===== config.mk =====
export PLATFORM = asap7
export DESIGN_NAME = trd_sched
export DESIGN_NICKNAME = d
export VERILOG_FILES = /design/src/rtl/trd_sched.sv
export SDC_FILE = /design/constraint.sdc
export NUM_CORES = 1
export LEC_CHECK = 0
export BUFFER_PORTS_ARGS = -buffer_cell BUFx3_ASAP7_75t_R
export CAP_MARGIN = 5
export CORE_MARGIN = 2.5
export CORE_UTILIZATION = 55
export CORNER = TC
export DETAILED_ROUTE_END_ITERATION = 7
export PLACE_DENSITY = 0.77
export SLEW_MARGIN = 20
export SYNTH_ARGS = -nofsm -noshare
export SYNTH_HDL_FRONTEND = slang
export SYNTH_SLANG_ARGS = --single-unit
export TNS_END_PERCENT = 20

===== constraint.sdc =====
# times in ps, capacitances in fF
create_clock -name clk -period 1060 [get_ports clk]
set_input_delay 159 -clock clk [delete_from_list [all_inputs] [get_ports clk]]
set_output_delay 159 -clock clk [all_outputs]
set_load 2 [all_outputs]

===== src/rtl/trd_sched.sv =====
// ---------------------------------------------------------------------------
// trd_sched
// Cycle-level hardware-thread scheduler for the fetch stage. Each cycle it
// picks the thread that owns issue. Eligible threads are rotated round-robin
// with a configurable quantum. An atomic request holds issue on the current
// thread, and a cache miss blocks the missing thread for MISS_LAT cycles.
//
// Ports
//   clk        system clock, rising edge
//   rst        asynchronous, active-high reset
//   valid_trd  threads that exist
//   run_trd    threads that are not sleeping
//   stall      freezes the issue owner and the quantum counter
//   atomic     current thread asks to keep issue
//   miss       a cache miss occurred this cycle
//   miss_trd   thread that missed (meaningful while miss is high)
//   cur_trd    registered thread that owns issue this cycle
//   nxt_trd    combinational thread that gets issue next
//   trd_vld    combinational: cur_trd is eligible this cycle
//   idle       combinational: no thread is eligible
//   switch     combinational: cur_trd changes at the next edge
//   blk_trd    registered mask of miss-blocked threads
// ---------------------------------------------------------------------------
module trd_sched #(
    parameter int unsigned N_TRD    = 8,
    parameter int unsigned QUANTUM  = 1,
    parameter int unsigned MISS_LAT = 4
) (
    input  logic                     clk,
    input  logic                     rst,
    input  logic [N_TRD-1:0]         valid_trd,
    input  logic [N_TRD-1:0]         run_trd,
    input  logic                     stall,
    input  logic                     atomic,
    input  logic                     miss,
    input  logic [$clog2(N_TRD)-1:0] miss_trd,
    output logic [$clog2(N_TRD)-1:0] cur_trd,
    output logic [$clog2(N_TRD)-1:0] nxt_trd,
    output logic                     trd_vld,
    output logic                     idle,
    output logic                     switch,
    output logic [N_TRD-1:0]         blk_trd
);

    localparam int unsigned TW = $clog2(N_TRD);
    localparam int unsigned QW = (QUANTUM > 1) ? $clog2(QUANTUM) : 1;
    localparam int unsigned MW = $clog2(MISS_LAT + 1);

    localparam logic [QW-1:0] Q_LAST = QW'(QUANTUM - 1);
    localparam logic [MW-1:0] M_LOAD = MW'(MISS_LAT);

    // State
    logic [TW-1:0]    cur_trd_q, cur_trd_d;
    logic [QW-1:0]    q_cnt_q,   q_cnt_d;
    logic [N_TRD-1:0] blk_trd_q, blk_trd_d;
    logic [MW-1:0]    m_cnt_q [N_TRD];
    logic [MW-1:0]    m_cnt_d [N_TRD];

    // Combinational scheduling terms
    logic [N_TRD-1:0] mmask;
    logic [N_TRD-1:0] elig;
    logic [TW-1:0]    nxt_sel;
    logic             sw;

    // A thread missing this cycle is excluded before blk_trd catches up
    always_comb begin
        mmask = '0;
        if (miss) begin
            mmask = N_TRD'(1) << miss_trd;
        end
        elig = valid_trd & run_trd & ~blk_trd_q & ~mmask;
    end

    // Round-robin scan starting just after cur_trd and ending on cur_trd
    always_comb begin
        logic          found;
        logic [TW-1:0] idx;
        found   = 1'b0;
        idx     = '0;
        nxt_sel = cur_trd_q;
        for (int unsigned k = 1; k <= N_TRD; k++) begin
            idx = cur_trd_q + TW'(k);
            if (!found && elig[idx]) begin
                found   = 1'b1;
                nxt_sel = idx;
            end
        end
    end

    // Issue-owner and quantum update, in decreasing priority
    always_comb begin
        sw        = 1'b0;
        cur_trd_d = cur_trd_q;
        q_cnt_d   = q_cnt_q;
        if (stall) begin
            sw = 1'b0;
        end else if (!elig[cur_trd_q]) begin
            // covers a miss on cur_trd, which overrides atomic
            sw = (nxt_sel != cur_trd_q);
        end else if (atomic) begin
            sw = 1'b0;
        end else if (q_cnt_q == Q_LAST) begin
            if (nxt_sel != cur_trd_q) begin
                sw = 1'b1;
            end else begin
                q_cnt_d = '0;
            end
        end else begin
            q_cnt_d = q_cnt_q + QW'(1);
        end
        if (sw) begin
            cur_trd_d = nxt_sel;
            q_cnt_d   = '0;
        end
    end

    // Per-thread miss block; runs regardless of stall, kill wins over miss
    always_comb begin
        blk_trd_d = blk_trd_q;
        for (int unsigned i = 0; i < N_TRD; i++) begin
            m_cnt_d[i] = m_cnt_q[i];
            if (!valid_trd[i]) begin
                m_cnt_d[i]   = '0;
                blk_trd_d[i] = 1'b0;
            end else if (miss && (miss_trd == TW'(i))) begin
                m_cnt_d[i]   = M_LOAD;
                blk_trd_d[i] = 1'b1;
            end else if (m_cnt_q[i] != '0) begin
                m_cnt_d[i] = m_cnt_q[i] - MW'(1);
                if (m_cnt_q[i] == MW'(1)) begin
                    blk_trd_d[i] = 1'b0;
                end
            end
        end
    end

    // State registers
    always_ff @(posedge clk or posedge rst) begin
        if (rst) begin
            cur_trd_q <= '0;
            q_cnt_q   <= '0;
            blk_trd_q <= '0;
            for (int unsigned i = 0; i < N_TRD; i++) begin
                m_cnt_q[i] <= '0;
            end
        end else begin
            cur_trd_q <= cur_trd_d;
            q_cnt_q   <= q_cnt_d;
            blk_trd_q <= blk_trd_d;
            for (int unsigned i = 0; i < N_TRD; i++) begin
                m_cnt_q[i] <= m_cnt_d[i];
            end
        end
    end

    // Outputs
    assign cur_trd = cur_trd_q;
    assign blk_trd = blk_trd_q;
    assign nxt_trd = nxt_sel;
    assign trd_vld = elig[cur_trd_q];
    assign idle    = (elig == '0);
    assign switch  = sw;

endmodule


===== asap7_excerpts/config.mk =====
# From asap7/config.mk (excerpt)
# A value set with ?= is a default, which the design's own settings replace.
export DONT_USE_CELLS          = *x1p*_ASAP7* *xp*_ASAP7*
export DONT_USE_CELLS          += SDF* ICG*
export IO_PLACER_H             ?= M4
export IO_PLACER_V             ?= M5
export MIN_ROUTING_LAYER       ?= M2
export MIN_CLK_ROUTING_LAYER   ?= M4
export MAX_ROUTING_LAYER       ?= M7

===== asap7_excerpts/tech.lef =====
# From asap7/lef/asap7_tech_1x_201209.lef (excerpt)
LAYER M1
  TYPE ROUTING ;
  DIRECTION VERTICAL ;
  PITCH 0.036 ;
  WIDTH 0.018 ;
END M1
LAYER M2
  TYPE ROUTING ;
  DIRECTION HORIZONTAL ;
  WIDTH 0.018 ;
  PITCH 0.045 0.036 ;
END M2
LAYER M3
  TYPE ROUTING ;
  DIRECTION VERTICAL ;
  PITCH 0.036 ;
  WIDTH 0.018 ;
END M3
LAYER M4
  TYPE ROUTING ;
  DIRECTION HORIZONTAL ;
  PITCH 0.048 ;
  WIDTH 0.024 ;
END M4
LAYER M5
  TYPE ROUTING ;
  DIRECTION VERTICAL ;
  PITCH 0.048 ;
  WIDTH 0.024 ;
END M5
LAYER M6
  TYPE ROUTING ;
  DIRECTION HORIZONTAL ;
  PITCH 0.064 ;
  WIDTH 0.032 ;
END M6
LAYER M7
  TYPE ROUTING ;
  DIRECTION VERTICAL ;
  PITCH 0.064 ;
  WIDTH 0.032 ;
  TYPE ROUTING ;
  DIRECTION VERTICAL ;
END M7
# From asap7/lef/asap7sc7p5t_28_R_1x_220121a.lef (excerpt)
SITE asap7sc7p5t
  CLASS CORE ;
  SIZE 0.054 BY 0.270 ;
END asap7sc7p5t

===== asap7_excerpts/setRC.tcl =====
# From asap7/setRC.tcl (excerpt)
# Resistance in kohm and capacitance in fF, per um of wire. Final timing uses extracted values instead.
set_layer_rc -layer M2 -resistance 4.62311E-02 -capacitance 1.84542E-01
set_layer_rc -layer M3 -resistance 3.63251E-02 -capacitance 1.53955E-01
set_layer_rc -layer M4 -resistance 2.03083E-02 -capacitance 1.89434E-01
set_layer_rc -layer M5 -resistance 1.93005E-02 -capacitance 1.71593E-01
set_layer_rc -layer M6 -resistance 1.18619E-02 -capacitance 1.76146E-01
set_layer_rc -layer M7 -resistance 1.25311E-02 -capacitance 1.47030E-01
set_wire_rc -signal -resistance 3.23151E-02 -capacitance 1.73323E-01
set_wire_rc -clock -resistance 5.13971E-02 -capacitance 1.44549E-01

===== asap7_excerpts/cells.lib =====
/* Excerpt of the cell library that the flow read, with its values unchanged. Cells: for some kinds
   of gate, the type with the most total area after synthesis (run 1). It also covers part of the
   worst setup path after layout (run 1). Delay tables are given for some arcs of that path, cut to
   the rows and columns near its slews and loads. Of an arc's conditions, only those that set its
   delay on the path are kept. Further tables are examples, with their first few index points only.
   Units and nominal conditions, the same in each file, are given once. Other cells, attributes and
   tables are omitted. */
/* asap7/lib/NLDM/asap7sc7p5t_AO_RVT_TT_nldm_211120.lib.gz */
library (asap7sc7p5t_AO_RVT_TT_nldm_211120) {
  delay_model : table_lookup;
  capacitive_load_unit (1,ff);
  leakage_power_unit : "1pW";
  time_unit : "1ps";
  voltage_unit : "1V";
  nom_temperature : 25;
  nom_voltage : 0.7;
  operating_conditions (PVT_0P7V_25C) {
    process : 1;
    temperature : 25;
    voltage : 0.7;
  }
  lu_table_template (delay_template_7x7_x1) {
    variable_1 : input_net_transition;
    variable_2 : total_output_net_capacitance;
  }
  cell (AOI21x1_ASAP7_75t_R) {
    area : 0.11664;
    leakage_power () {
      value : 126.959;
    }
    pin (Y) {
      direction : output;
      function : "(!A1 * !B) + (!A2 * !B)";
    }
    pin (A1) {
      direction : input;
      capacitance : 1.11252;
    }
    pin (A2) {
      direction : input;
      capacitance : 0.963289;
    }
    pin (B) {
      direction : input;
      capacitance : 1.13437;
    }
  }
  cell (AOI22x1_ASAP7_75t_R) {
    area : 0.1458;
    pin (Y) {
      direction : output;
      function : "(!A1 * !B1) + (!A1 * !B2) + (!A2 * !B1) + (!A2 * !B2)";
      timing () {
        related_pin : "A2";
        timing_sense : negative_unate;
        timing_type : combinational;
        when : "(A1 * !B1 * B2)";
        cell_fall (delay_template_7x7_x1) {
          index_1 ("20, 40");
          index_2 ("1.44, 2.88, 5.76");
          values ( \
            "14.8723, 19.2558, 27.586", \
            "19.1653, 25.1146, 34.4286" \
          );
        }
      }
    }
    pin (A1) {
      direction : input;
      capacitance : 1.07125;
    }
    pin (A2) {
      direction : input;
      capacitance : 1.20547;
    }
    pin (B1) {
      direction : input;
      capacitance : 0.977455;
    }
    pin (B2) {
      direction : input;
      capacitance : 1.12135;
    }
  }
}
/* asap7/lib/NLDM/asap7sc7p5t_INVBUF_RVT_TT_nldm_220122.lib.gz */
library (asap7sc7p5t_INVBUF_RVT_TT_nldm_211120) {
  lu_table_template (delay_template_7x7_x1) {
    variable_1 : input_net_transition;
    variable_2 : total_output_net_capacitance;
  }
  cell (BUFx3_ASAP7_75t_R) {
    area : 0.08748;
    pin (Y) {
      direction : output;
      function : "A";
      timing () {
        related_pin : "A";
        timing_sense : positive_unate;
        timing_type : combinational;
        cell_fall (delay_template_7x7_x1) {
          index_1 ("5, 10, 20");
          index_2 ("1.44, 2.88");
          values ( \
            "16.6395, 18.8667", \
            "18.3329, 20.5664", \
            "22.0225, 24.2364" \
          );
        }
      }
    }
    pin (A) {
      direction : input;
      capacitance : 0.62959;
    }
  }
  cell (INVx1_ASAP7_75t_R) {
    area : 0.04374;
    pin (Y) {
      direction : output;
      function : "!A";
      timing () {
        related_pin : "A";
        timing_sense : negative_unate;
        timing_type : combinational;
        cell_rise (delay_template_7x7_x1) {
          index_1 ("40, 80, 160");
          index_2 ("5.76, 11.52");
          values ( \
            "39.9619, 62.513", \
            "54.3196, 77.9532", \
            "74.7708, 106.1" \
          );
        }
      }
    }
    pin (A) {
      direction : input;
      capacitance : 0.619928;
    }
  }
}
/* asap7/lib/NLDM/asap7sc7p5t_OA_RVT_TT_nldm_211120.lib.gz */
library (asap7sc7p5t_OA_RVT_TT_nldm_211120) {
  lu_table_template (delay_template_7x7_x1) {
    variable_1 : input_net_transition;
    variable_2 : total_output_net_capacitance;
  }
  cell (OA211x2_ASAP7_75t_R) {
    area : 0.11664;
    pin (Y) {
      direction : output;
      function : "(A1 * B * C) + (A2 * B * C)";
      timing () {
        related_pin : "A2";
        timing_sense : positive_unate;
        timing_type : combinational;
        cell_fall (delay_template_7x7_x1) {
          index_1 ("10, 20");
          index_2 ("1.44, 2.88");
          values ( \
            "32.887, 36.8456", \
            "35.7935, 39.7477" \
          );
        }
      }
    }
    pin (A1) {
      direction : input;
      capacitance : 0.488092;
    }
    pin (A2) {
      direction : input;
      capacitance : 0.516908;
    }
    pin (B) {
      direction : input;
      capacitance : 0.393812;
    }
    pin (C) {
      direction : input;
      capacitance : 0.404454;
    }
  }
  cell (OA21x2_ASAP7_75t_R) {
    area : 0.10206;
    leakage_power () {
      value : 177.822;
    }
    pin (Y) {
      direction : output;
      function : "(A1 * B) + (A2 * B)";
    }
    pin (A1) {
      direction : input;
      capacitance : 0.554684;
    }
    pin (A2) {
      direction : input;
      capacitance : 0.584891;
    }
    pin (B) {
      direction : input;
      capacitance : 0.572654;
    }
  }
}
/* asap7/lib/NLDM/asap7sc7p5t_SEQ_RVT_TT_nldm_220123.lib */
library (asap7sc7p5t_SEQ_RVT_TT_nldm_220123) {
  lu_table_template (delay_template_7x7) {
    variable_1 : input_net_transition;
    variable_2 : total_output_net_capacitance;
  }
  power_lut_template (passive_power_template_7x1) {
    variable_1 : input_transition_time;
  }
  cell (DFFASRHQNx1_ASAP7_75t_R) {
    area : 0.37908;
    leakage_power () {
      value : 288.555;
    }
    pin (QN) {
      direction : output;
      function : "IQN";
      timing () {
        related_pin : "CLK";
        timing_sense : non_unate;
        timing_type : rising_edge;
        cell_fall (delay_template_7x7) {
          index_1 ("20, 40");
          index_2 ("11.52, 23.04, 46.08");
          values ( \
            "107.359, 146.133, 221.215", \
            "113.046, 151.79, 226.828" \
          );
        }
      }
    }
    pin (CLK) {
      direction : input;
      capacitance : 0.462899;
      internal_power () {
        when : "(!D * !RESETN * !SETN * !QN)";
        rise_power (passive_power_template_7x1) {
          index_1 ("5, 10, 20");
          values ( \
            "0.267014, 0.264108, 0.259228" \
          );
        }
      }
    }
    pin (D) {
      direction : input;
      capacitance : 0.561679;
    }
    pin (RESETN) {
      direction : input;
      capacitance : 0.73979;
    }
    pin (SETN) {
      direction : input;
      capacitance : 1.07945;
    }
    ff (IQN,IQNN) {
      clear : "!SETN";
      clocked_on : "CLK";
      next_state : "!D";
      preset : "!RESETN";
    }
  }
}
/* asap7/lib/NLDM/asap7sc7p5t_SIMPLE_RVT_TT_nldm_211120.lib.gz */
library (asap7sc7p5t_SIMPLE_RVT_TT_nldm_211120) {
  lu_table_template (delay_template_7x7_x1) {
    variable_1 : input_net_transition;
    variable_2 : total_output_net_capacitance;
  }
  cell (AND4x1_ASAP7_75t_R) {
    area : 0.10206;
    leakage_power () {
      value : 92.1278;
    }
    pin (Y) {
      direction : output;
      function : "(A * B * C * D)";
      timing () {
        related_pin : "A";
        timing_sense : positive_unate;
        timing_type : combinational;
        cell_rise (delay_template_7x7_x1) {
          index_1 ("40, 80, 160");
          index_2 ("2.88, 5.76");
          values ( \
            "46.5247, 58.8428", \
            "53.8977, 66.5194", \
            "64.6794, 77.1649" \
          );
        }
      }
    }
    pin (A) {
      direction : input;
      capacitance : 0.59462;
    }
    pin (B) {
      direction : input;
      capacitance : 0.552521;
    }
    pin (C) {
      direction : input;
      capacitance : 0.549304;
    }
    pin (D) {
      direction : input;
      capacitance : 0.567779;
    }
  }
  cell (NAND2x1_ASAP7_75t_R) {
    area : 0.08748;
    leakage_power () {
      value : 91.2355;
    }
    pin (Y) {
      direction : output;
      function : "(!A) + (!B)";
    }
    pin (A) {
      direction : input;
      capacitance : 0.990183;
    }
    pin (B) {
      direction : input;
      capacitance : 0.990331;
    }
  }
}

# Use of the excerpt's cells after synthesis (run 1)
[synth_cell_usage]
columns = ["cell_type", "n", "area_um2"]
rows = [
  ["DFFASRHQNx1", 35, 13.268],
  ["AND4x1", 30, 3.062],
  ["NAND2x1", 23, 2.012],
  ["OA21x2", 18, 1.837],
  ["AOI21x1", 14, 1.633],
  ["OA211x2", 13, 1.516],
  ["INVx1", 26, 1.137],
  ["AOI22x1", 7, 1.021],
  ["BUFx3", 4, 0.350],
  ["other types (31)", 136, 15.615],
  ["all cells", 306, 41.451],
]

# Slew, load and delay along the final worst setup path (run 1)
# Loads are pin plus wire capacitance. Wire resistance can move a delay away from a plain table lookup.
[layout_path_start]
kind = "flip-flop to output port"
launch_clock_arrival_ps = 53.0
[layout_arcs]
columns = ["cell_type", "pins", "edge_in_out", "wire_delay_in_ps", "input_slew_ps", "output_load_fF", "cell_delay_ps"]
rows = [
  ["DFFASRHQNx1", "CLK to QN", "rise to fall", 0.0, 34.5, 17.40, 128.2],
  ["INVx1", "A to Y", "fall to rise", 6.3, 141.7, 11.00, 95.8],
  ["AND4x1", "A to Y", "rise to rise", 2.7, 128.2, 3.21, 61.7],
  ["AOI22x1", "A2 to Y", "rise to fall", 0.3, 38.1, 2.69, 23.6],
  ["AO22x1", "B1 to Y", "fall to fall", 0.4, 42.6, 1.50, 39.8],
  ["AO221x1", "C to Y", "fall to fall", 0.1, 17.0, 3.12, 42.6],
  ["AO32x1", "A1 to Y", "fall to fall", 0.3, 29.4, 0.58, 31.9],
  ["OA33x2", "A2 to Y", "fall to fall", 0.1, 10.8, 0.57, 39.1],
  ["OA211x2", "A2 to Y", "fall to fall", 0.0, 13.8, 1.30, 33.6],
  ["AO21x1", "B to Y", "fall to fall", 0.2, 14.8, 0.65, 23.0],
  ["BUFx3", "A to Y", "fall to fall", 0.0, 9.8, 2.45, 19.7],
]
[layout_path_end]
arrival_time_ps = 602.7
required_ps = 901.0
path_slack_ps = 298.3

==> results of run 1 <==
[power groups by stage]
stage	logic, uW	clock network (uW)	registers [uW]
after CTS	232	19.0	36.8
after detailed placement	232	0	37.6
after global routing	243	20.4	37.2
after floorplan	200	0	30.1
after global placement	230	0	37.5
final	233	18.8	36.8
[cell families after synthesis]
group / Yosys count
AOI/OAI and AO/OA: 103
xor gates and xnor gates: 9
buffers and inverters: 41
DFF: 35
other: 1
and+or+nand+nor: 117
[worst max-delay path, cell delays in order, from the launching register on]
cell and delay, ps:
DFFASRHQNx1 128, INVx1 96, AND4x1 62, AOI22x1 24, AO22x1 40, AO221x1 43
AO32x1 32, OA33x2 39, OA211x2 34, AO21x1 23, BUFx3 20
[per-stage QoR]
| step | power (uW) | util | hold WS, ps | setup WS, ps | std cells |
|---|---|---|---|---|---|
| after CTS | 288.3 | 0.6587 | 75.27 | 305.4 | 437 |
| after floorplan | 229.7 | - | 73.38 | 436.9 | 340 |
| after detailed placement | 269.5 | 0.6524 | 76.81 | 365.0 | 431 |
| after global placement | 267.9 | 0.6524 | 75.36 | 369.1 | 431 |
| after global routing | 300.3 | 0.6587 | 77.61 | 281.2 | 437 |
| final | 288.8 | 0.6587 | 74.62 | 298.3 | 437 |
[state kept, by name (all words and copies together), names as in the netlist]
signal and count:
blk_trd 8, cur_trd 3, m_cnt_q 24
[worst min path at each step]
| stage | start | endpoint | slack [ps] | depth (start not counted) |
|---|---|---|---|---|
| global route | m_cnt_q[8]$_DFFE_PP0P_ | m_cnt_q[8]$_DFFE_PP0P_ | 78 | 2 |
| global placement | m_cnt_q[8]$_DFFE_PP0P_ | m_cnt_q[8]$_DFFE_PP0P_ | 75 | 2 |
| finish | m_cnt_q[14]$_DFFE_PP0P_ | m_cnt_q[14]$_DFFE_PP0P_ | 75 | 2 |
| detailed placement | m_cnt_q[14]$_DFFE_PP0P_ | m_cnt_q[14]$_DFFE_PP0P_ | 77 | 2 |
| floorplan | m_cnt_q[14]$_DFFE_PP0P_ | m_cnt_q[14]$_DFFE_PP0P_ | 73 | 2 |
| CTS | m_cnt_q[14]$_DFFE_PP0P_ | m_cnt_q[14]$_DFFE_PP0P_ | 75 | 2 |
[cell type report]
| cell class | instances | share of cell area |
|---|---|---|
| multi-input combinational | 229 | 0.5390 |
| sequential | 35 | 0.2785 |
| timing repair buffer | 41 | 0.07530 |
| tap | 62 | 0.03796 |
| tie | 35 | 0.03214 |
| inverter | 29 | 0.02755 |
| clock buffer | 5 | 0.007652 |
| clock inverter | 1 | 0.001837 |
[synthesized netlist by cell type, drive strengths merged (6+ instances only)]
master,number
INV,29
AOI22,7
DFFASRHQN,35
XNOR2,8
AND3,10
OA211,13
NOR2,14
OR3,10
AO21,15
BUF,12
OA21,18
OAI21,7
AOI21,14
AND2,11
OR4,7
NAND2,24
AND4,31
OR2,6
AO221,9
[routing by layer]
| layer | share of wire | GRT usage | routed length, microns |
|---|---|---|---|
| M5 | 0.040 | 0.01869 | 37 |
| M6 | 0 | 0 | 0 |
| M7 | 0 | 0 | 0 |
| M2 | 0.34 | 0.1209 | 311 |
| M3 | 0.50 | 0.1217 | 465 |
| M4 | 0.11 | 0.01959 | 106 |
==> results.py, run 1 <==
metrics = {
    "pwr": {
        "ir_drop_uv": 2295,
        "p_comb_frac": 0.808,
        "cellInternalPower_uw": 149.6,
        "p_per_area_nw_per_um2": 6063,
        "switchingPower_uw": 139.2,
        "cellLeakagePower_uw": 0.03227,
        "p_clk_frac": 0.065,
        "netSwitchingFraction": 0.4819,
        "p_seq_frac": 0.127,
    },
    "floorplanning": {
        "floorplan.die_area_sq_um": 187.2,
        "row_count": 31,
        "die_w_microns": 13.68,
        "num_io_pins": 41,
        "core_area_sq_um": 72.32,
        "die_height_microns": 13.68,
        "start_util": 0.5732,
    },
    "cts": {
        "root_buffer": "BUFx2",
        "clkTransAtPathRegs_ps": 35,
        "numCtsBuffers": 5,
        "ctsHoldBuffers": 0,
        "post_cts_resized": 0,
        "cts_sinks": 35,
        "cts_buffer_depth": 2,
        "clock_latency_ps": 53,
        "ctsHtreeMaxLevel": 2,
        "cts_setup_buffers": 0,
        "cts_tree": "done",
    },
    "sta": {
        "setup_violations": 0,
        "fin_setup_tns_ps": 0,
        "finalHoldViolCount": 0,
        "final_max_slew_viol_count": 0,
        "fmax_mhz": 1313,
        "rsz0062_at_grt": "no",
        "min_period_ps": 761.7,
        "fin_skew_ps": 4.476,
        "worst_pin_slew_ps": 172.7,
        "min_period_over_period": 0.7186,
        "relSlewSlack": 0.4603,
    },
    "setup_path": {
        "crit_fanout": 20,
        "worst-endpoint-arrival_ps": 603,
        "r2r-end": "cur_trd[0]$_DFFE_PP0P_",
        "endpoint": "nxt_trd[2]",
        "cp-start-kind": "flop",
        "reg2reg_slack_ps": 507,
        "cp_data_required_time_ps": 901,
        "path_class": "reg2out",
        "reg2reg_depth": 9,
        "endpoint_kind": "output pin",
        "crit_start": "cur_trd[0]$_DFFE_PP0P_",
        "reg2reg_from": "cur_trd[0]$_DFFE_PP0P_",
    },
    "cells_and_area": {
        "mostFrequentLayoutCells": "BUFx3, DFFASRHQNx1, TIEHIx1",
        "regArea_sq_um": 13.27,
        "design_area_sq_um": 47.63,
        "layout_commonest_cell": "BUFx3",
        "multi_input_area_sq_um": 25.68,
        "antenna_cells": 0,
        "nNetsFinal": 400,
        "syn2layout_area_growth_pct": 14.91,
        "final_layout_size_suffix_gt1_frac": 0.3147,
        "n_fill_cell": 416,
    },
    "routing": {
        "dr.pass1.iters": 4,
        "vias": 3391,
        "viasPerCell": 7.760,
        "wl_per_cell_microns": 2.110,
        "drtAntennaViolNets": 0,
        "post-route-drc-count": 0,
        "dr.first_iter.drc_count": 121,
        "routed_wl_microns": 922,
    },
    "logic_synthesis": {
        "yosysSeqAreaShare": 0.3201,
        "synthArstFlopShare": 1.000,
        "ys_types": 40,
        "synth_comb_area_leader": "compound AO/OA/AOI/OAI gates",
        "synth_cells": 306,
        "synthSimpleGateAreaFrac": 0.2701,
        "ys_top_cells_by_area": "DFFASRHQNx1, AND4x1, NAND2x1",
        "syn_area_sq_um": 41.45,
        "synthXorXnorAreaFrac": 0.03517,
        "ys_ff_latch": 35,
        "synth-adder-area-share": 0,
        "synth_top_cell_by_area": "DFFASRHQNx1",
        "netlist.area_leader.share": 0.3201,
        "synth_compound_area_frac": 0.3141,
        "syn_area_per_cell_sq_um": 0.1355,
        "synth_flop_cell": "DFFASRHQNx1",
        "ys_warn_count": 1,
    },
    "place": {
        "hpwlAfterDp_microns": 724.2,
        "routabilityCongestion": 0.5924,
        "io_buffers": 40,
        "postPlaceCellArea_sq_um": 47.18,
    },
    "grt": {
        "grt_pass1_wl_mm": 1.476,
        "grt-ovfl-total": 0,
        "grt_usage": 0.05816,
        "first_global_vias": 3026,
        "grt_max_degree": 36,
    },
    "run_status": {
        "outcome": "finished, final reports clean",
    },
    "run": {
        "maxCapViolations": 0,
    },
    "worst_hold_path": {
        "hold_path_class": "reg2reg",
    },
}
Note: power is estimated with default switching activity, not from simulation.
==> run 2: changes to the inputs <==
Settings changed: ABC_AREA set to 1, CORE_UTILIZATION 55 to 54, PLACE_DENSITY 0.77 to 0.78.
Clock period 1060 ps to 636 ps, I/O delays scaled along.
==> run 2 against run 1 <==
Synthesized cell count rose by 21%. Count of clock-buffer cells in the layout is the same. Utilization decreased by 0.99 points. Sequential power up 87%. Critical path type unchanged.
==> results.py, run 2 <==
metrics = {
    "run_status": {
        "outcome": "finished, final reports clean",
    },
    "cells_and_area": {
        "n_fill_cell": 471,
        "regArea_sq_um": 13.27,
        "nNetsFinal": 470,
        "mostFrequentLayoutCells": "INVx1, AOI21x1, BUFx3",
        "syn2layout_area_growth_pct": 13.80,
        "multi_input_area_sq_um": 29.29,
        "final_layout_size_suffix_gt1_frac": 0.2831,
        "largest_register": "m_cnt_q",
        "largest_reg_flops": 24,
        "antenna_cells": 0,
        "utilization": 0.6488,
        "layout_commonest_cell": "INVx1",
    },
    "place": {
        "io_buffers": 40,
        "hpwlAfterDp_microns": 745.9,
        "routabilityCongestion": 0.5749,
    },
    "floorplanning": {
        "floorplan.die_area_sq_um": 205.0,
        "row_count": 33,
        "num_io_pins": 41,
        "core_area_sq_um": 82.27,
        "die_height_microns": 14.32,
        "start_util": 0.5701,
        "die_w_microns": 14.32,
    },
    "grt": {
        "grt_max_degree": 36,
        "grt_pass1_wl_mm": 1.451,
        "first_global_vias": 3072,
        "grt_usage": 0.05260,
        "grt-ovfl-total": 0,
    },
    "cts": {
        "clkTransAtPathRegs_ps": 33,
        "post_cts_resized": 0,
        "ctsHoldBuffers": 0,
        "root_buffer": "BUFx2",
        "cts_buffer_depth": 2,
        "clock_latency_ps": 52,
        "cts_sinks": 35,
        "numCtsBuffers": 5,
        "cts_setup_buffers": 0,
        "ctsHtreeMaxLevel": 2,
        "cts_tree": "done",
    },
    "routing": {
        "viasPerCell": 6.411,
        "post-route-drc-count": 0,
        "wl_per_cell_microns": 1.699,
        "dr.pass1.iters": 2,
        "dr.first_iter.drc_count": 52,
        "vias": 3276,
        "drtAntennaViolNets": 0,
        "routed_wl_microns": 868,
    },
    "setup_path": {
        "reg2reg_slack_ps": 206,
        "path_class": "reg2out",
        "endpoint_kind": "output pin",
        "cp_data_required_time_ps": 541,
        "crit_fanout": 9,
        "cp-start-kind": "flop",
        "worst-endpoint-arrival_ps": 487,
    },
    "sta": {
        "fin_skew_ps": 4.962,
        "relSlewSlack": 0.6551,
        "setup_violations": 0,
        "fmax_mhz": 1717,
        "rsz0062_at_grt": "no",
        "final_max_slew_viol_count": 0,
        "min_period_over_period": 0.9158,
        "min_period_ps": 582.4,
        "finalHoldViolCount": 0,
        "worst_pin_slew_ps": 110.4,
        "fin_setup_tns_ps": 0,
    },
    "logic_synthesis": {
        "syn_area_per_cell_sq_um": 0.1271,
        "yosysSeqAreaShare": 0.2829,
        "ys_warn_count": 1,
        "ys_top_cells_by_area": "DFFASRHQNx1, AOI21x1, OAI21x1",
        "synthArstFlopShare": 1.000,
        "synth_flop_cell": "DFFASRHQNx1",
        "synth_top_cell_by_area": "DFFASRHQNx1",
        "ys_types": 35,
        "yosys-top-cells-count": "INVx1, AOI21x1, DFFASRHQNx1",
        "ys_ff_latch": 35,
        "syn_area_sq_um": 46.90,
        "synth_most_common_cell": "INVx1",
        "netlist.area_leader.share": 0.2829,
        "synth_cells": 369,
    },
    "pwr": {
        "ir_drop_uv": 3890,
        "cellLeakagePower_uw": 0.03628,
        "p_per_area_nw_per_um2": 10980,
    },
    "run": {
        "maxCapViolations": 0,
    },
    "worst_hold_path": {
        "hold_path_class": "in2reg",
    },
}
run 2: cell count changes after synthesis, moves of 9 or more:
cell / change
AND4x1: -30
NOR2x2: +10
NAND2x2: +10
AO221x1: -9
NOR2x1: +18
INVx1: +32
OR3x1: -10
OA211x2: -11
OAI21x1: +20
AOI21x1: +30
AND3x1: +15
run 2: kinds of logic (layout without fill, tap and decap cells):
group | count (synthesis) | after routing | synth area share
compound gates | 110 | 110 | 0.2611
xor+xnor | 9 | 9 | 0.03077
buf+inv | 73 | 115 | 0.09170
flops | 35 | 35 | 0.2829
other cells | 1 | 35 | 0.0009325
simple gates | 141 | 141 | 0.3326
run 2: through the flow:
stage	cells	total power (uW)	hold slack (ps)	worst slack (ps)	instance area [sq um]
2_1_floorplan	403	497.3	70.91	146.4	48.39
3_3_place_gp	505	558.0	72.80	99.32	52.93
3_5_place_dp	505	560.4	73.16	95.56	52.93
4_1_cts	511	591.1	51.85	53.69	53.38
5_1_grt	511	617.3	48.41	27.60	53.38
6_report	511	586.3	53.30	53.55	53.38
run 2: path summary, 6_finish.rpt:
kind                            cells past startpoint               startpoint                       to
worst max-delay path                               14   cur_trd[1]$_DFFE_PP0P_               nxt_trd[0]
worst min-delay path                                2             valid_trd[2]  m_cnt_q[17]$_DFFE_PP0P_
worst max register to register                     13   cur_trd[1]$_DFFE_PP0P_   cur_trd[0]$_DFFE_PP0P_
worst min register to register                      2  m_cnt_q[11]$_DFFE_PP0P_   blk_trd[4]$_DFFE_PP0P_
max in group asynchronous                           3                      rst   m_cnt_q[2]$_DFFE_PP0P_
min in group asynchronous                           3                      rst  m_cnt_q[10]$_DFFE_PP0P_
run 2: power by group:
group / internal, uW / switching (uW) / total [uW]
logic: 178 / 309 / 487
registers: 55.4 / 13.5 / 68.9
clock network: 8.85 / 21.6 / 30.4
total: 242 / 344 / 586
run 2: final cells by class:
type,instances,share of cell area
clock buffers,5,0.006829
clock inverters,1,0.001639
inverters,66,0.05900
multi-input cells,260,0.5488
flip-flops and latches,35,0.2486
well taps,66,0.03606
tie cells,35,0.02868
repair buffers,43,0.07047
run 2: layer usage:
| metal | wire length, microns | GRT usage |
|---|---|---|
| M6 | 0 | 0 |
| M4 | 66 | 0.01953 |
| M2 | 318 | 0.1092 |
| M7 | 0 | 0 |
| M5 | 33 | 0.01582 |
| M3 | 450 | 0.1096 |
run 2: worst max-delay path, stage by stage, from the launching register on:
cell and delay [ps]:
DFFASRHQNx1 98, AND2x4 41, NOR2x2 28, INVx6 22, OAI21x1 19, AOI21x1 30, NOR2x2 25, NOR2x2 25
NAND3x2 30, NOR2x2 17, NOR2x1 15, OAI21x1 13, XOR2x2 38, INVx2 8, BUFx3 19
==> run 3: changes to the inputs <==
Settings changed: CELL_PAD_IN_SITES_DETAIL_PLACEMENT set to 0, CELL_PAD_IN_SITES_GLOBAL_PLACEMENT set to 2, CORE_UTILIZATION 54 to 35, CTS_BUF_LIST set to BUFx16f_ASAP7_75t_R, PLACE_DENSITY 0.78 to 0.77.
==> run 3 against run 2 <==
Clock power increased to 2.9 times the previous value. Global-route usage down 0.99 points. Largest power group unchanged. First-iteration DRC count is 17% higher. Total power increased by 9.8%. Cell count is 3.9% higher. Combinational power about the same. Final area is 3.6% higher.
==> results.py, run 3 (synthesis gave the netlist of run 2 again) <==
metrics = {
    "run_status": {
        "outcome": "finished, final reports clean",
    },
    "cts": {
        "numCtsBuffers": 5,
        "clkTransAtPathRegs_ps": 11,
        "cts_tree": "done",
        "clock_latency_ps": 41,
        "ctsHtreeMaxLevel": 2,
        "cts_setup_buffers": 0,
        "ctsHoldBuffers": 0,
        "post_cts_resized": 0,
        "root_buffer": "BUFx16f",
        "cts_buffer_depth": 2,
        "cts_sinks": 35,
    },
    "sta": {
        "setup_ws_ps": 69.43,
        "finalHoldViolCount": 0,
        "setup_violations": 0,
        "fmax_mhz": 1765,
        "hold_slack_ps": 71.24,
        "fin_skew_ps": 2.209,
        "min_period_over_period": 0.8908,
        "final_max_slew_viol_count": 0,
        "min_period_ps": 566.6,
        "rsz0062_at_grt": "no",
        "relSlewSlack": 0.6297,
        "worst_pin_slew_ps": 118.5,
        "fin_setup_tns_ps": 0,
    },
    "routing": {
        "dr.first_iter.drc_count": 61,
        "viasPerCell": 6.158,
        "post-route-drc-count": 0,
        "vias": 3270,
        "drtAntennaViolNets": 0,
        "dr.pass1.iters": 4,
        "routed_wl_microns": 934,
        "wl_per_cell_microns": 1.759,
    },
    "setup_path": {
        "path_depth": 14,
        "cp_common_cell": "NOR2x2",
        "crit_start": "cur_trd[1]$_DFFE_PP0P_",
        "endpoint": "nxt_trd[0]",
        "critPathBufInv": 3,
        "worst-endpoint-arrival_ps": 471,
        "r2r-end": "cur_trd[0]$_DFFE_PP0P_",
        "endpoint_kind": "output pin",
        "cp-start-kind": "flop",
        "reg2reg_from": "cur_trd[1]$_DFFE_PP0P_",
        "slowest_delay_ps": 91,
        "cp_slowest_cell": "DFFASRHQNx1",
        "reg2reg_depth": 13,
        "cp_cell_sequence": "AND2x4 > NOR2x2 > INVx6 > OAI21x1 > AOI21x1 > NOR2x2 > NOR2x2 > NAND3x2 > NOR2x2 > NOR2x1 > OAI21x1 > XOR2x2 > INVx2 > BUFx3",
        "path_class": "reg2out",
        "reg2reg_slack_ps": 208,
        "cp_data_required_time_ps": 541,
        "cp_top_family": "simple AND/OR/NAND/NOR gates",
        "crit_fanout": 9,
    },
    "floorplanning": {
        "core_area_sq_um": 130.4,
        "start_util": 0.3596,
        "floorplan.die_area_sq_um": 274.8,
        "die_height_microns": 16.58,
        "row_count": 42,
        "die_w_microns": 16.58,
        "num_io_pins": 41,
    },
    "place": {
        "place_ws_ps": 92.65,
        "hpwlAfterDp_microns": 808.6,
        "io_buffers": 40,
        "routabilityCongestion": 0.5450,
    },
    "cells_and_area": {
        "nNetsFinal": 470,
        "layout_commonest_cell": "INVx1",
        "largest_reg_flops": 24,
        "largest_register": "m_cnt_q",
        "syn2layout_area_growth_pct": 17.87,
        "regArea_sq_um": 13.27,
        "antenna_cells": 0,
        "mostFrequentLayoutCells": "INVx1, AOI21x1, BUFx3",
        "n_fill_cell": 700,
        "final_layout_size_suffix_gt1_frac": 0.2864,
        "multi_input_area_sq_um": 29.29,
    },
    "grt": {
        "first_global_vias": 3148,
        "grt_pass1_wl_mm": 1.539,
        "grt-ovfl-total": 0,
        "grt_usage": 0.04274,
        "grt_max_degree": 36,
    },
    "pwr": {
        "ir_drop_uv": 3958,
        "p_per_area_nw_per_um2": 11640,
        "cellLeakagePower_uw": 0.03865,
    },
    "worst_hold_path": {
        "hold_path_class": "reg2reg",
    },
    "run": {
        "maxCapViolations": 0,
    },
}
-- run 3: cell types whose count changed in the layout (fill, tap and decap cells not counted) --
cell	previous run	this run
BUFx16f	0	5
BUFx2	5	0
INVx2	3	4
INVx3	2	3
INVx4	3	2
INVx5	0	1
-- run 3: worst min path at each step --
stage                                  from                      end  cells past startpoint
global placement    m_cnt_q[11]$_DFFE_PP0P_   blk_trd[4]$_DFFE_PP0P_                      2
CTS                            valid_trd[1]  m_cnt_q[20]$_DFFE_PP0P_                      2
global route                   valid_trd[1]  m_cnt_q[20]$_DFFE_PP0P_                      2
finish              m_cnt_q[11]$_DFFE_PP0P_   blk_trd[4]$_DFFE_PP0P_                      2
floorplan           m_cnt_q[23]$_DFFE_PP0P_   blk_trd[0]$_DFFE_PP0P_                      2
detailed placement   m_cnt_q[2]$_DFFE_PP0P_   blk_trd[7]$_DFFE_PP0P_                      2
-- run 3: area by class of cell --
type,count,area share
multi-input cells,260,0.5298
flip-flops and latches,35,0.2400
repair buffers,43,0.06804
inverters,66,0.05696
well taps,84,0.04430
clock buffers,5,0.02901
tie cells,35,0.02769
clock inverters,3,0.004219
-- run 3: power by group --
| part | internal [uW] | switching [uW] | total (uW) |
|---|---|---|---|
| combinational | 178 | 310 | 487 |
| clock | 56.2 | 30.5 | 86.7 |
| sequential | 56.2 | 13.3 | 69.5 |
-- run 3: routing by layer --
metal | global-route usage | wire length (microns) | up-vias | part of all wire
M7 | 0 | 0 | - | 0
M2 | 0.08857 | 368 | 1801 | 0.39
M5 | 0.01808 | 52 | 2 | 0.056
M6 | 0 | 0 | 0 | 0
M4 | 0.01644 | 59 | 41 | 0.063
M3 | 0.08485 | 453 | 106 | 0.49
M1 | - | - | 1320 | -
-- run 3: worst min-delay path: cells and delay by family, from the launching register on --
family | cells | cell delay, ps
compound gates | 2 | 31
flops | 1 | 54
-- run 3: metrics by stage --
| stage | power [uW] | instances | area (sq um) | utilization |
|---|---|---|---|---|
| after CTS | 653.5 | 531 | 55.29 | 0.4239 |
| after floorplan | 497.3 | 403 | 48.39 | - |
| final | 643.6 | 531 | 55.29 | 0.4239 |
| after global placement | 566.1 | 523 | 53.45 | 0.4098 |
| after global routing | 678.5 | 531 | 55.29 | 0.4239 |
| after detailed placement | 565.4 | 523 | 53.45 | 0.4098 |
